==> src/rtl/usb_pkt_serializer.sv <==
// USB packet serializer: builds SYNC + PID/~PID + payload + CRC and streams it LSB-first to the bit stuffer.
// Define USB_PKT_CRC_EN to generate CRC5/CRC16 internally; otherwise crc_in is latched and sent verbatim.
module usb_pkt_serializer #(
   parameter int         MAX_DATA_BYTES = 8,
   parameter logic [7:0] SYNC_PATTERN   = 8'h80,
   parameter int         LEN_W          = 7
) (
   input  logic                        clk,
   input  logic                        rst_n,
   input  logic [1:0]                  pkt_type,
   input  logic [3:0]                  pid,
   input  logic [10:0]                 token_fields,
   input  logic [8*MAX_DATA_BYTES-1:0] data,
   input  logic [LEN_W-1:0]            data_len,
   input  logic [15:0]                 crc_in,
   output logic                        free_inbound,
   output logic                        pkt_received,
   output logic                        len_err,
   input  logic                        pause,
   output logic                        start,
   output logic                        endr,
   output logic                        s_out,
   input  logic                        sent_pkt
);

   localparam int PAY_W = 8 * MAX_DATA_BYTES;
   localparam int SR_W  = 32 + PAY_W;
   localparam int CNT_W = $clog2(SR_W);

   localparam logic [1:0] PT_NONE  = 2'b00;
   localparam logic [1:0] PT_DATA  = 2'b01;
   localparam logic [1:0] PT_TOKEN = 2'b10;
   localparam logic [1:0] PT_HS    = 2'b11;

   typedef enum logic [1:0] {
      ST_IDLE,
      ST_START,
      ST_SHIFT,
      ST_EOP_WAIT
   } state_t;

   state_t           state_reg;
   state_t           state_next;
   logic [SR_W-1:0]  sr_reg;
   logic [CNT_W-1:0] cnt_reg;
   logic [CNT_W-1:0] last_reg;

   logic             len_ok;
   logic             load_en;
   logic             consume;
   logic             cur_bit;
   logic [CNT_W-1:0] pay_bits;
   logic [CNT_W-1:0] last_load;
   logic [PAY_W-1:0] pay_mask;
   logic [15:0]      head;
   logic [PAY_W+15:0] body;
   logic [SR_W-1:0]  load_vec;

   // Only data packets carry a length; oversize requests are rejected in IDLE.
   assign len_ok   = (pkt_type != PT_DATA) || (data_len <= LEN_W'(MAX_DATA_BYTES));
   assign pay_bits = CNT_W'({data_len, 3'b000});
   assign head     = {~pid, pid, SYNC_PATTERN};

   genvar gi;
   generate
      for (gi = 0; gi < PAY_W; gi++) begin : g_pay_mask
         assign pay_mask[gi] = (CNT_W'(gi) < pay_bits);
      end
   endgenerate

`ifndef USB_PKT_CRC_EN
   // External CRC goes out MSB first, so it is stored bit-reversed behind the fields.
   logic [15:0] crc16_rev;
   logic [4:0]  crc5_rev;

   generate
      for (gi = 0; gi < 16; gi++) begin : g_crc16_rev
         assign crc16_rev[gi] = crc_in[15-gi];
      end
      for (gi = 0; gi < 5; gi++) begin : g_crc5_rev
         assign crc5_rev[gi] = crc_in[4-gi];
      end
   endgenerate
`endif

   always_comb begin
      body      = '0;
      last_load = CNT_W'(15);
      case (pkt_type)
         PT_TOKEN: begin
            body[10:0] = token_fields;
`ifndef USB_PKT_CRC_EN
            body[15:11] = crc5_rev;
`endif
            last_load = CNT_W'(31);
         end
         PT_DATA: begin
            body[PAY_W-1:0] = data & pay_mask;
`ifndef USB_PKT_CRC_EN
            body = body | ({{PAY_W{1'b0}}, crc16_rev} << pay_bits);
`endif
            last_load = CNT_W'(31) + pay_bits;
         end
         PT_HS: begin
            last_load = CNT_W'(15);
         end
         default: begin
            last_load = CNT_W'(15);
         end
      endcase
   end

   assign load_vec = {body, head};

`ifdef USB_PKT_CRC_EN
   logic [1:0]       ptype_reg;
   logic [CNT_W-1:0] crc_start_reg;
   logic [CNT_W-1:0] crc_start_load;
   logic [4:0]       crc5_reg;
   logic [15:0]      crc16_reg;
   logic             in_crc;
   logic             feed_crc;
   logic             fb5;
   logic             fb16;

   assign crc_start_load = (pkt_type == PT_TOKEN) ? CNT_W'(27) : (CNT_W'(16) + pay_bits);
   assign in_crc   = (ptype_reg != PT_HS) && (cnt_reg >= crc_start_reg);
   assign feed_crc = (ptype_reg != PT_HS) && (cnt_reg >= CNT_W'(16)) && !in_crc;
   assign fb5      = sr_reg[0] ^ crc5_reg[4];
   assign fb16     = sr_reg[0] ^ crc16_reg[15];
   // The remainder is shifted out MSB first and inverted on the fly.
   assign cur_bit  = in_crc ? ~((ptype_reg == PT_TOKEN) ? crc5_reg[4] : crc16_reg[15]) : sr_reg[0];

   always_ff @(posedge clk or negedge rst_n) begin
      if (!rst_n) begin
         ptype_reg     <= PT_NONE;
         crc_start_reg <= '0;
         crc5_reg      <= '0;
         crc16_reg     <= '0;
      end else if (load_en) begin
         ptype_reg     <= pkt_type;
         crc_start_reg <= crc_start_load;
         crc5_reg      <= 5'h1F;
         crc16_reg     <= 16'hFFFF;
      end else if (consume) begin
         if (in_crc) begin
            crc5_reg  <= {crc5_reg[3:0], 1'b0};
            crc16_reg <= {crc16_reg[14:0], 1'b0};
         end else if (feed_crc) begin
            if (ptype_reg == PT_TOKEN) begin
               crc5_reg <= {crc5_reg[3:0], 1'b0} ^ (fb5 ? 5'h05 : 5'h00);
            end else begin
               crc16_reg <= {crc16_reg[14:0], 1'b0} ^ (fb16 ? 16'h8005 : 16'h0000);
            end
         end
      end
   end
`else
   assign cur_bit = sr_reg[0];
`endif

   always_ff @(posedge clk or negedge rst_n) begin
      if (!rst_n) begin
         state_reg <= ST_IDLE;
         sr_reg    <= '0;
         cnt_reg   <= '0;
         last_reg  <= '0;
      end else begin
         state_reg <= state_next;
         if (load_en) begin
            sr_reg   <= load_vec;
            cnt_reg  <= '0;
            last_reg <= last_load;
         end else if (consume) begin
            sr_reg  <= {1'b0, sr_reg[SR_W-1:1]};
            cnt_reg <= cnt_reg + CNT_W'(1);
         end
      end
   end

   always_comb begin
      state_next   = state_reg;
      free_inbound = 1'b0;
      pkt_received = 1'b0;
      len_err      = 1'b0;
      start        = 1'b0;
      endr         = 1'b0;
      s_out        = 1'b0;
      load_en      = 1'b0;
      consume      = 1'b0;
      case (state_reg)
         ST_IDLE: begin
            free_inbound = 1'b1;
            if (pkt_type != PT_NONE) begin
               if (!len_ok) begin
                  len_err = 1'b1;
               end else begin
                  pkt_received = 1'b1;
                  free_inbound = 1'b0;
                  load_en      = 1'b1;
                  state_next   = ST_START;
               end
            end
         end
         ST_START: begin
            // Bit 0 is only presented here; SHIFT consumes every bit including it.
            start      = 1'b1;
            s_out      = cur_bit;
            state_next = ST_SHIFT;
         end
         ST_SHIFT: begin
            s_out = cur_bit;
            if (!pause) begin
               consume = 1'b1;
               if (cnt_reg == last_reg) begin
                  endr       = 1'b1;
                  state_next = ST_EOP_WAIT;
               end
            end
         end
         ST_EOP_WAIT: begin
            if (sent_pkt) begin
               state_next = ST_IDLE;
            end else begin
               endr = 1'b1;
            end
         end
         default: begin
            state_next = ST_IDLE;
         end
      endcase
   end

endmodule

==> config.mk <==
export PLATFORM = asap7
export DESIGN_NAME = usb_pkt_serializer
export DESIGN_NICKNAME = d
export VERILOG_FILES = /design/src/rtl/usb_pkt_serializer.sv
export SDC_FILE = /design/constraint.sdc
export NUM_CORES = 1
export LEC_CHECK = 0
export ABC_AREA = 1
export BUFFER_PORTS_ARGS = -buffer_cell BUFx2_ASAP7_75t_R
export CAP_MARGIN = 25
export CORE_MARGIN = 1.5
export CORE_UTILIZATION = 46
export CORNER = BC
export CTS_BUF_LIST = BUFx2_ASAP7_75t_R BUFx4_ASAP7_75t_R BUFx8_ASAP7_75t_R
export DETAILED_ROUTE_END_ITERATION = 10
export PLACE_DENSITY = 0.7
export SYNTH_ARGS = -nofsm -noshare
export SYNTH_HDL_FRONTEND = slang
export SYNTH_SLANG_ARGS = --single-unit
==> constraint.sdc <==
# times in ps, capacitances in fF
create_clock -name clk -period 205 [get_ports clk]
set_input_delay 20.5 -clock clk [delete_from_list [all_inputs] [get_ports clk]]
set_output_delay 20.5 -clock clk [all_outputs]
set_load 1 [all_outputs]
After elaboration in Yosys (flattened, before gate mapping)
Cells that the tools add are included.
{ "totals": {"reg_bits": 112, "latchBits": 0, "ramBits": 0, "rom_bits": 0, "input_bits": 108, "out_inout_bits": 6, "mem_count": 0} }
{ "classes": {"add_sub_neg": 2, "n_mul": 0, "div_mod_pow": 0, "n_lt_le_gt_ge": 65, "eq_ne": 12, "n_shift": 1, "muxes": 29, "bitwise_logic": 3, "n_reduce_logical": 6} }
{ "op_table": {"columns": ["cell", "count"], "rows": [
  ["6-bit by 7-bit less-than comparator with 1-bit output, first input constant", 32],
  ["96-bit two-way mux", 2],
  ["5-bit by 7-bit less-than comparator with 1-bit output, first input constant", 16],
  ["64-bit by 80-bit bitwise OR with 80-bit output", 1],
  ["16-bit by 7-bit << shifter with 80-bit output", 1],
  ["64-bit bitwise AND", 1],
  ["64-bit two-way mux", 1],
  ["4-bit by 7-bit less-than comparator with 1-bit output, first input constant", 8],
  ["16-bit one-hot mux with 2 select lines", 1],
  ["3-bit by 7-bit less-than comparator with 1-bit output, first input constant", 4],
  ["1-bit two-way mux", 15],
  ["1-bit by 7-bit less-than comparator with 1-bit output, first input constant", 2],
  ["2-bit by 7-bit less-than comparator with 1-bit output, first input constant", 2],
  ["7-bit two-way mux", 2],
  ["7-bit one-hot mux with 2 select lines", 1],
  ["2-bit two-way mux", 5],
  ["2-bit inequality test, second input constant", 5],
  ["2-bit one-hot mux with 4 select lines", 1],
  ["5-bit by 7-bit adder with 7-bit output, first input constant", 1],
  ["7-bit by 1-bit adder with 7-bit output, second input constant", 1],
  ["7-bit equality test", 1],
  ["7-bit by 4-bit <= comparator with 1-bit output, second input constant", 1],
  ["2-bit equality test, second input constant", 3],
  ["5-bit AND reduction", 1],
  ["8 further kinds", 10]
]} }

Longest topological paths before layout
Gate-level depths: netlist (run 1).
{ "logic_depth": {"depth_word": 6, "ltp_mapped": 11} }

Worst setup path before layout (run 1)
OpenSTA, ideal clock, no wires.
{ "synth_timing": {"path_kind": "reg-to-reg", "from": "reg state_reg[0]", "to": "reg sr_reg[33]", "setup_ps": 15.0, "arrival_time_ps": 215.6, "required_time_ps": 190.0, "path_slack_ps": -25.6, "stages_incl_launch_ff": 11, "n_path_buf": 3, "path_cell_list": "DFFASRHQNx1 BUFx2 INVx2 NOR2x1 NAND2x1 INVx2 AOI21x1 BUFx3 BUFx4f NAND2x1 NAND2x1"} }
{ "synth_via": {"elab_chain_cells": 3} }
{ "synth_rtl": {"columns": ["item", "line_no", "rtl"], "rows": [
  ["from (decl)", "42", "state_t state_reg;"],
  ["from (signal assigned)", "169", "state_reg <= state_next;"],
  ["2-bit equality test / 2-bit logical NOT (equally long branches)", "191", "case (state_reg)"],
  ["1-bit two-way mux", "191", null],
  ["2-bit nonzero test (no source line) / 96-bit two-way mux (equally long branches)", null, null],
  ["to (signal assigned)", "171", "sr_reg <= load_vec;"],
  ["to (signal assigned)", "175", "sr_reg <= {1'b0, sr_reg[SR_W-1:1]};"],
  ["to (decl)", "44", "logic [SR_W-1:0] sr_reg;"]
]} }
Several ways; a longest one is shown, not always the timed one.
A chain may end at the register's enable or synchronous reset.

Final worst setup path (run 1)
{ "layout_timing": {"from": "reg cnt_reg[0]", "to": "out endr"} }
{ "layout_via": {"elab_chain_cells": 4} }
{ "layout_rtl": {"columns": ["item", "line_no", "rtl"], "rows": [
  ["from (decl)", "45", "logic [CNT_W-1:0] cnt_reg;"],
  ["from (signal assigned)", "176", "cnt_reg <= cnt_reg + CNT_W'(1);"],
  ["7-bit equality test", "215", "if (cnt_reg == last_reg) begin"],
  ["1-bit two-way mux", "215", null],
  ["1-bit two-way mux", "213", "if (!pause) begin"],
  ["1-bit one-hot mux with 2 select lines", "191", null],
  ["to (decl)", "21", "output logic endr,"]
]} }
No other way between the ends.

==> results of run 1 <==
synthesized netlist by cell type (2+ instances only):
master | instances | area, sq um
NOR2x1 | 104 | 9.10
NAND2x1 | 235 | 20.6
BUFx6f | 2 | 0.292
AND4x1 | 16 | 1.63
AND2x2 | 24 | 2.10
AND3x1 | 22 | 1.92
AOI211x1 | 2 | 0.350
BUFx2 | 40 | 2.92
NOR3x1 | 3 | 0.481
OR4x1 | 4 | 0.408
AO21x1 | 50 | 4.37
DFFASRHQNx1 | 110 | 41.7
XNOR2x2 | 3 | 0.481
NAND2x2 | 2 | 0.292
BUFx3 | 5 | 0.437
OAI22x1 | 26 | 3.79
OAI21x1 | 23 | 2.68
AOI21x1 | 94 | 11.0
BUFx4f | 2 | 0.233
OA21x2 | 26 | 2.65
NAND3x1 | 8 | 1.28
AO22x1 | 14 | 1.84
INVx2 | 4 | 0.233
AOI22x1 | 4 | 0.583
AO32x1 | 4 | 0.467
INVx1 | 131 | 5.73
logic make-up (layout without fill, tap and decap cells):
group	Yosys count	count (layout)	share of synthesized area (%)
buffers and inverters	185	430	8.39
other	1	110	0.0370
AOI/OAI and AO/OA	243	243	23.4
xor gates and xnor gates	4	4	0.543
DFF	110	110	35.3
and+or+nand+nor	420	420	32.3
per-stage QoR:
step / utilization (%) / TNS, ps / worst slack (ps)
3_3_place_gp: 54.8 / 0 / 12.2
2_1_floorplan: - / 0 / 0.877
5_1_grt: 59.9 / -163 / -20.5
3_5_place_dp: 54.8 / 0 / 11.7
4_1_cts: 57.8 / -31.5 / -12.1
6_report: 59.9 / -38.1 / -12.2
cell type report:
class	count	share of cell area, %
timing repair inverter	1	0.0389
clock buffer	11	0.778
multi-input combinational	667	44.5
clock inverter	5	0.467
timing repair buffer	277	16.8
sequential	110	27.8
inverter	136	4.13
tap	116	2.26
tie	110	3.21
report_power, final:
part | switching (mW) | total [mW] | leakage, nW | internal (mW)
Clock | 0.293 | 0.446 | 1.26 | 0.153
Combinational | 1.31 | 2.35 | 68.6 | 1.04
Sequential | 0.212 | 1.31 | 11.6 | 1.09
critical path, stage by stage, from the launching register on:
cell         delay [ps]
DFFASRHQNx1          49
NOR2x1               14
NAND2x1              12
INVx1                11
OAI21x1              12
NOR3x1               12
AOI21x1              13
INVx1                 7
BUFx3                13
what timing repair did:
action,in CTS,in global routing
gates resized for setup,11,50
hold buffers,62,0
endpoints found under the setup margin,4,61
hold endpoints to repair,69,0
setup buffers,11,28
cloned,0,7
pin swaps,5,15
routing by layer:
layer	GRT usage [%]	vias to the layer above	wire length, um
M1	-	3664	-
M6	0	0	0
M2	24.3	5177	1090
M3	18.9	708	1450
M4	3.58	75	454
M7	0	-	0
M5	1.68	0	73
worst paths after layout:
check                      cells past startpoint  slack, ps            to            start
max reg2reg                                   10         -4    sr_reg[82]     state_reg[0]
max in group asynchronous                      4        168    sr_reg[74]            rst_n
max                                            8        -12          endr       cnt_reg[0]
min reg2reg                                    1         38     sr_reg[3]        sr_reg[4]
min in group asynchronous                      4          3  state_reg[0]            rst_n
min                                            5          2    sr_reg[16]  token_fields[0]
==> impl_metrics.json, run 1 <==
{
  "port_buffers": 113,
  "fillers": 1345,
  "dr_total_vias": 9624,
  "critPathKind": "reg2out",
  "overflow": 0,
  "initial_utilization_pct": 47.2,
  "start_kind": "flop",
  "cts_buffers": 9,
  "vdd_drop_max_mv": 8.45,
  "grt_pass1_wl_mm": 4.61,
  "layout_common_cells": "234 x NAND2x1, 172 x BUFx2, 129 x INVx1",
  "cts-root-buf": "BUFx4",
  "finalWeightedCongestion": 0.586,
  "ios": 114,
  "hp-class": "in2reg",
  "power.leakage_nw": 81.5,
  "grt_pass1_vias": 8538,
  "critPathCaptureType": "output port",
  "arrival_ps": 197,
  "status": "complete, but fails checks",
  "syn_area_sq_um": 118,
  "critPathRequiredTime_ps": 185,
  "drv_slew": 0,
  "dp_cells": 1311,
  "fin_crit_sh_pct": 106,
  "antenna_cells": 0,
  "drt_first_pass_iters": 4,
  "ys_warn_count": 1,
  "maxCapViolCount": 0,
  "grt_max_degree": 36,
  "route.detailed.wl_per_inst_um": 2.14,
  "initialDrtViolationCount": 215,
  "synthCells": 963,
  "layout.nets": 1420,
  "hpwlAfterDp_mm": 2.31,
  "grtUsageTotal_pct": 9.88,
  "tritoncts": "done",
  "wirelength_mm": 3.07,
  "core_area_sq_um": 250,
  "synth-seq-area-share_pct": 35.3,
  "clk_path_buf_depth": 2,
  "regArea_sq_um": 41.7,
  "fin_skew_ps": 5.21,
  "dieArea_sq_um": 362,
  "timing.fmax_mhz": 4600,
  "largest_reg_flops": 96,
  "die_w_um": 19.0,
  "post_dp_cell_area_sq_um": 137,
  "worst-path-max-fanout": 2,
  "final_common_cell": "NAND2x1",
  "hold_ws_ps": 1.94,
  "path_clk_slew_ps": 27,
  "timing_hold_violations_final": 0,
  "final_cells": 1433,
  "multi_input_area_sq_um": 66.7,
  "htree_levels": 3,
  "period_minus_slack_ps": 217,
  "total_power_mw": 4.10,
  "ant_nets": 0,
  "final-setup-viol-count": 20,
  "pwr_density_cell_nw_per_um2": 27400,
  "tightest_slew_ps": 71.5,
  "slew_headroom_pct": 77.7,
  "die_y_um": 19.0,
  "rsz0062_at_grt": "yes",
  "fin_ws_ps": -12.2,
  "stdcell_area_sq_um": 150,
  "cts_sinks": 110,
  "row_count": 58,
  "violations": "negative setup slack",
  "drc": 0,
  "async_reset_ff_share_pct": 100,
  "synth_flop_cell": "DFFASRHQNx1",
  "clk_latency_ps": 53,
  "syn_area_per_cell_sq_um": 0.123,
  "drive_above_1_share_pct": 27.4,
  "area_delta_synth_final_pct": 26.8,
  "synth_seq_cells": 110,
  "vias_per_cell": 6.72,
  "ys_types": 31
}
No activity file was read; power rests on OpenSTA's default activity.
==> run 2: changes to the inputs <==
--- a/config.mk
+++ b/config.mk
@@ -13,6 +13,7 @@
 export CORNER = BC
 export CTS_BUF_LIST = BUFx2_ASAP7_75t_R BUFx4_ASAP7_75t_R BUFx8_ASAP7_75t_R
 export DETAILED_ROUTE_END_ITERATION = 10
+export HOLD_SLACK_MARGIN = 2.0
 export PLACE_DENSITY = 0.7
 export SYNTH_ARGS = -nofsm -noshare
 export SYNTH_HDL_FRONTEND = slang
==> run 2 against run 1 <==
Compared with the run above:
- the run still ends with negative setup slack unresolved
- sequential power about the same
- die area unchanged
- wire length up 0.26%
- critical path depth unchanged
- final cell count up 0.84%
- final area about the same
- clock power about the same
- power down 3.0%
- hold slack better by 0.17 ps
- clock skew up 0.62 ps
- non-clock buffer count up 12
- global-route usage about the same
==> impl_metrics.json, run 2 (synthesized netlist as in run 1, its figures left out) <==
{
  "status": "complete, but fails checks",
  "violations": "negative setup slack",
  "fin_ws_ps": -13.3,
  "hp-class": "in2async",
  "initialDrtViolationCount": 176,
  "critPathRequiredTime_ps": 185,
  "dieArea_sq_um": 362,
  "layout.nets": 1432,
  "fin_skew_ps": 5.83,
  "start_kind": "flop",
  "grt_pass1_vias": 8615,
  "power.leakage_nw": 80.6,
  "largest_reg_flops": 96,
  "vias_per_cell": 6.72,
  "route.detailed.wl_per_inst_um": 2.13,
  "finalWeightedCongestion": 0.586,
  "stdcell_area_sq_um": 150,
  "cts-root-buf": "BUFx4",
  "reg2reg_depth": 8,
  "drc": 0,
  "period_minus_slack_ps": 218,
  "drive_above_1_share_pct": 28.1,
  "row_count": 58,
  "cp.depth": 8,
  "reg2reg_slack_ps": -3,
  "crit_end": "endr",
  "dr_total_vias": 9714,
  "cts_sinks": 110,
  "grt_max_degree": 36,
  "grtUsageTotal_pct": 9.92,
  "area_delta_synth_final_pct": 26.7,
  "drv_slew": 0,
  "cp_top_family": "flip-flops",
  "clk_path_buf_depth": 2,
  "tritoncts": "done",
  "die_w_um": 19.0,
  "cts_buffers": 9,
  "wl_m4_um": 455,
  "layout_common_cells": "234 x NAND2x1, 193 x BUFx2, 129 x INVx1",
  "worst-path-buf-inv": 3,
  "fin_crit_sh_pct": 107,
  "critPathKind": "reg2out",
  "vdd_drop_max_mv": 8.04,
  "ant_nets": 0,
  "clk_latency_ps": 54,
  "topRoutingLayerUsed": "M5",
  "port_buffers": 113,
  "cp_cell_sequence": "NOR2x1 -> NAND2x1 -> INVx1 -> OAI21x1 -> NOR3x1 -> AOI21x1 -> INVx1 -> BUFx3",
  "hpwlAfterDp_mm": 2.31,
  "arrival_ps": 198,
  "rsz0062_at_grt": "yes",
  "ios": 114,
  "timing_hold_violations_final": 0,
  "final_cells": 1445,
  "cp_common_cell": "INVx1",
  "critPathCaptureType": "output port",
  "initial_utilization_pct": 47.2,
  "dp_cells": 1311,
  "pwr_density_cell_nw_per_um2": 26600,
  "tightest_slew_ps": 75.4,
  "drt_first_pass_iters": 4,
  "maxCapViolCount": 0,
  "cp_slowest_stage_delay_ps": 50,
  "final-setup-viol-count": 25,
  "rr_startpoint": "state_reg[0]",
  "htree_levels": 3,
  "post_dp_cell_area_sq_um": 137,
  "final_common_cell": "NAND2x1",
  "routedLengthm2_mm": 1.08,
  "slew_headroom_pct": 76.4,
  "die_y_um": 19.0,
  "core_area_sq_um": 250,
  "post-place-ws_ps": 11.7,
  "worst-path-max-fanout": 2,
  "antenna_cells": 0,
  "grt_pass1_wl_mm": 4.63,
  "overflow": 0,
  "setup.worst_path.start": "cnt_reg[0]",
  "path_clk_slew_ps": 28,
  "worstReg2RegEnd": "sr_reg[84]",
  "timing.fmax_mhz": 4580,
  "slowest_stage": "DFFASRHQNx1",
  "dr_wl_m3_mm": 1.47,
  "wirelength_mm": 3.08
}
[run 2: cell types whose count changed in the layout (fill, tap and decap cells not counted)]
cell / before / now
BUFx4: 10 / 11
BUFx6f: 26 / 20
BUFx3: 64 / 62
BUFx4f: 5 / 6
BUFx12f: 9 / 6
BUFx2: 172 / 193
[run 2: cell type report]
| cell class | count | area (sq um) |
|---|---|---|
| timing repair inverter | 1 | 0.0583 |
| timing repair buffer | 289 | 25.0 |
| clock buffer | 11 | 1.17 |
| inverter | 136 | 6.18 |
| tap | 116 | 3.38 |
| clock inverter | 5 | 0.700 |
| tie | 110 | 4.81 |
| multi-input combinational | 667 | 66.7 |
| sequential | 110 | 41.7 |
| fill | 1339 | 101 |
[run 2: per-stage QoR]
| step | hold WS (ps) | total power, mW | TNS (ps) | util (%) |
|---|---|---|---|---|
| after floorplan | 3.60 | 2.85 | 0 | - |
| after global placement | 31.4 | 3.19 | 0 | 54.8 |
| after detailed placement | 30.7 | 3.21 | 0 | 54.8 |
| after CTS | 2.11 | 3.74 | -31.5 | 58.3 |
| after global routing | 1.87 | 4.11 | -143 | 59.8 |
| final | 2.11 | 3.98 | -46.6 | 59.8 |
[run 2: metal layers]
layer	up-vias	global-route usage, %
M7	-	0
M6	0	0
M5	0	1.76
M4	67	3.56
M3	727	19.0
M2	5232	24.3
M1	3688	-
[run 2: tightest hold or removal path: stages]
cell and delay [ps]:
BUFx2 10, BUFx2 11, BUFx2 17, BUFx6f 22
[run 2: repair_timing]
item / CTS / global route
endpoints found under the setup margin: 4 / 62
gates cloned: 0 / 8
pin swaps: 5 / 5
hold buffers: 79 / 4
endpoints found under the hold margin: 75 / 4
resized for setup: 11 / 31
setup buffers: 11 / 17
[run 2: how the worst min path moves through the flow]
stage | startpoint | to | slack (ps)
floorplan | rst_n | cnt_reg[0] | 4
global placement | rst_n | sr_reg[14] | 31
detailed placement | rst_n | cnt_reg[5] | 31
CTS | data[8] | sr_reg[24] | 2
global route | data[60] | sr_reg[76] | 2
finish | rst_n | state_reg[0] | 2
[run 2: power by group]
part,switching (mW),internal [mW]
clock,0.294,0.153
combinational,1.29,0.941
sequential,0.212,1.09
total,1.79,2.19
==> run 3: changes to the inputs <==
--- a/config.mk
+++ b/config.mk
@@ -18,3 +18,4 @@
 export SYNTH_ARGS = -nofsm -noshare
 export SYNTH_HDL_FRONTEND = slang
 export SYNTH_SLANG_ARGS = --single-unit
+export TNS_END_PERCENT = 20
==> run 3 against run 2 <==
Compared with the run above:
- the run still ends with negative setup slack unresolved
- final area fell by 1.1%
- power fell by 3.8%
- sequential cell count did not move
- fmax rose by 0.73%
- critical path depth did not move
- combinational power fell by 7%
- sequential share of layout area rose by 0.31 points
- via count fell by 0.97%
- critical endpoint unchanged
- setup slack improved by 1.6 ps
- wire length fell by 2.0%
- clock power barely moved
- global-route usage did not move
==> impl_metrics.json, run 3 (synthesized netlist as in run 1, its figures left out) <==
{
  "status": "complete, but fails checks",
  "violations": "negative setup slack",
  "dieArea_sq_um": 362,
  "slew_headroom_pct": 76.9,
  "worst-path-buf-inv": 5,
  "stdcell_area_sq_um": 148,
  "hp-class": "in2reg",
  "clk_path_buf_depth": 2,
  "clk_latency_ps": 53,
  "wl_m4_um": 429,
  "hold_start": "data[17]",
  "dr_total_vias": 9620,
  "cp_slowest_stage_delay_ps": 57,
  "critPathRequiredTime_ps": 185,
  "slowest_stage": "DFFASRHQNx1",
  "timing.fmax_mhz": 4610,
  "cp_top_family": "flip-flops",
  "core_area_sq_um": 250,
  "worstReg2RegEnd": "sr_reg[67]",
  "post_dp_cell_area_sq_um": 137,
  "cp_common_cell": "INVx3",
  "reg2reg_slack_ps": -4,
  "ios": 114,
  "die_w_um": 19.0,
  "final.setup.tns_ps": -51.6,
  "regArea_sq_um": 41.7,
  "cp_cell_sequence": "INVx3 -> NOR2x2 -> NAND2x2 -> INVx3 -> BUFx6f -> AOI21x1 -> INVx1 -> BUFx3",
  "antenna_cells": 0,
  "layout_common_cells": "234 x NAND2x1, 196 x BUFx2, 130 x INVx1",
  "hold_ws_ps": 2.83,
  "layout.nets": 1421,
  "fillers": 1360,
  "overflow": 0,
  "grtUsageTotal_pct": 9.92,
  "cts_buffers": 9,
  "arrival_ps": 196,
  "die_y_um": 19.0,
  "holdPathEnd": "sr_reg[33]",
  "maxCapViolCount": 0,
  "route.detailed.wl_per_inst_um": 2.10,
  "grt_pass1_wl_mm": 4.63,
  "reg2reg_depth": 9,
  "start_kind": "flop",
  "worst-path-max-fanout": 3,
  "hpwlAfterDp_mm": 2.31,
  "drive_above_1_share_pct": 27.4,
  "largest_reg_flops": 96,
  "vdd_drop_max_mv": 8.51,
  "routedLengthm2_mm": 1.08,
  "initial_utilization_pct": 47.2,
  "drt_first_pass_iters": 3,
  "grt_max_degree": 36,
  "fin_skew_ps": 5.44,
  "row_count": 58,
  "tritoncts": "done",
  "dr_wl_m3_mm": 1.43,
  "critPathKind": "reg2out",
  "drc": 0,
  "path_clk_slew_ps": 27,
  "final_cells": 1434,
  "cts-root-buf": "BUFx4",
  "final_common_cell": "NAND2x1",
  "fin_ws_ps": -11.8,
  "dp_cells": 1311,
  "period_minus_slack_ps": 217,
  "drv_slew": 0,
  "ant_nets": 0,
  "timing_hold_violations_final": 0,
  "critPathCaptureType": "output port",
  "tightest_slew_ps": 74.1,
  "finalWeightedCongestion": 0.586,
  "fin_crit_sh_pct": 106,
  "power.leakage_nw": 78.9,
  "rr_startpoint": "state_reg[0]",
  "vias_per_cell": 6.71,
  "multi_input_area_sq_um": 66.7,
  "cts_sinks": 110,
  "area_delta_synth_final_pct": 25.3,
  "port_buffers": 113,
  "final-setup-viol-count": 14,
  "initialDrtViolationCount": 186,
  "rsz0062_at_grt": "yes",
  "htree_levels": 3,
  "wirelength_mm": 3.02,
  "grt_pass1_vias": 8601,
  "pwr_density_cell_nw_per_um2": 25800,
  "min_path_cells": 6
}
run 3: worst max path at each step:
stage	start	endpoint	slack, ps	cells after the start
after floorplan	data_len[3]	sr_reg[29]	0.9	10
after global placement	data_len[3]	sr_reg[26]	12	8
after detailed placement	state_reg[0]	cnt_reg[6]	12	8
after CTS	cnt_reg[1]	endr	-12	8
after global routing	state_reg[0]	endr	-21	8
final	state_reg[0]	endr	-12	8
run 3: tightest hold or removal path: cells and delay by family:
kind | cells | cell delay (ps)
buffers and inverters | 2 | 23
AOI/OAI and AO/OA | 3 | 20
and+or+nand+nor | 1 | 6
run 3: power breakdown:
part	leakage (nW)	switching, mW	total (mW)	internal, mW
clock network	1.26	0.293	0.446	0.153
registers	11.6	0.213	1.31	1.09
logic	66.0	1.24	2.08	0.832
run 3: routing by layer:
layer / GRT usage (%) / part of all wire (%) / vias to the layer above
M1: - / - / 3666
M2: 24.3 / 36 / 5204
M3: 18.9 / 48 / 683
M4: 3.56 / 14 / 67
M5: 1.76 / 2.3 / 0
M6: 0 / 0 / 0
M7: 0 / 0 / -
run 3: repair_timing:
action                                 in CTS  in global routing
setup endpoints to repair                   4                 59
endpoints found under the hold margin      75                  4
gates cloned                                0                  2
setup buffers                              10                 13
pin swaps                                   5                  5
resized for setup                           8                 17
hold buffers                               79                  4
run 3: cell type report:
type                       count  area share [%]
clock buffer                  11           0.788
clock inverter                 5           0.473
sequential                   110            28.2
multi-input combinational    667            45.0
timing repair buffer         279            15.9
inverter                     136            4.15
tie                          110            3.25
tap                          116            2.28
run 3: through the flow:
step | power [mW] | util [%] | setup slack, ps
finish | 3.83 | 59.2 | -11.8
global route | 3.96 | 59.2 | -20.7
CTS | 3.73 | 58.2 | -12.1
detailed placement | 3.21 | 54.8 | 11.7
global placement | 3.19 | 54.8 | 12.2
floorplan | 2.85 | - | 0.877
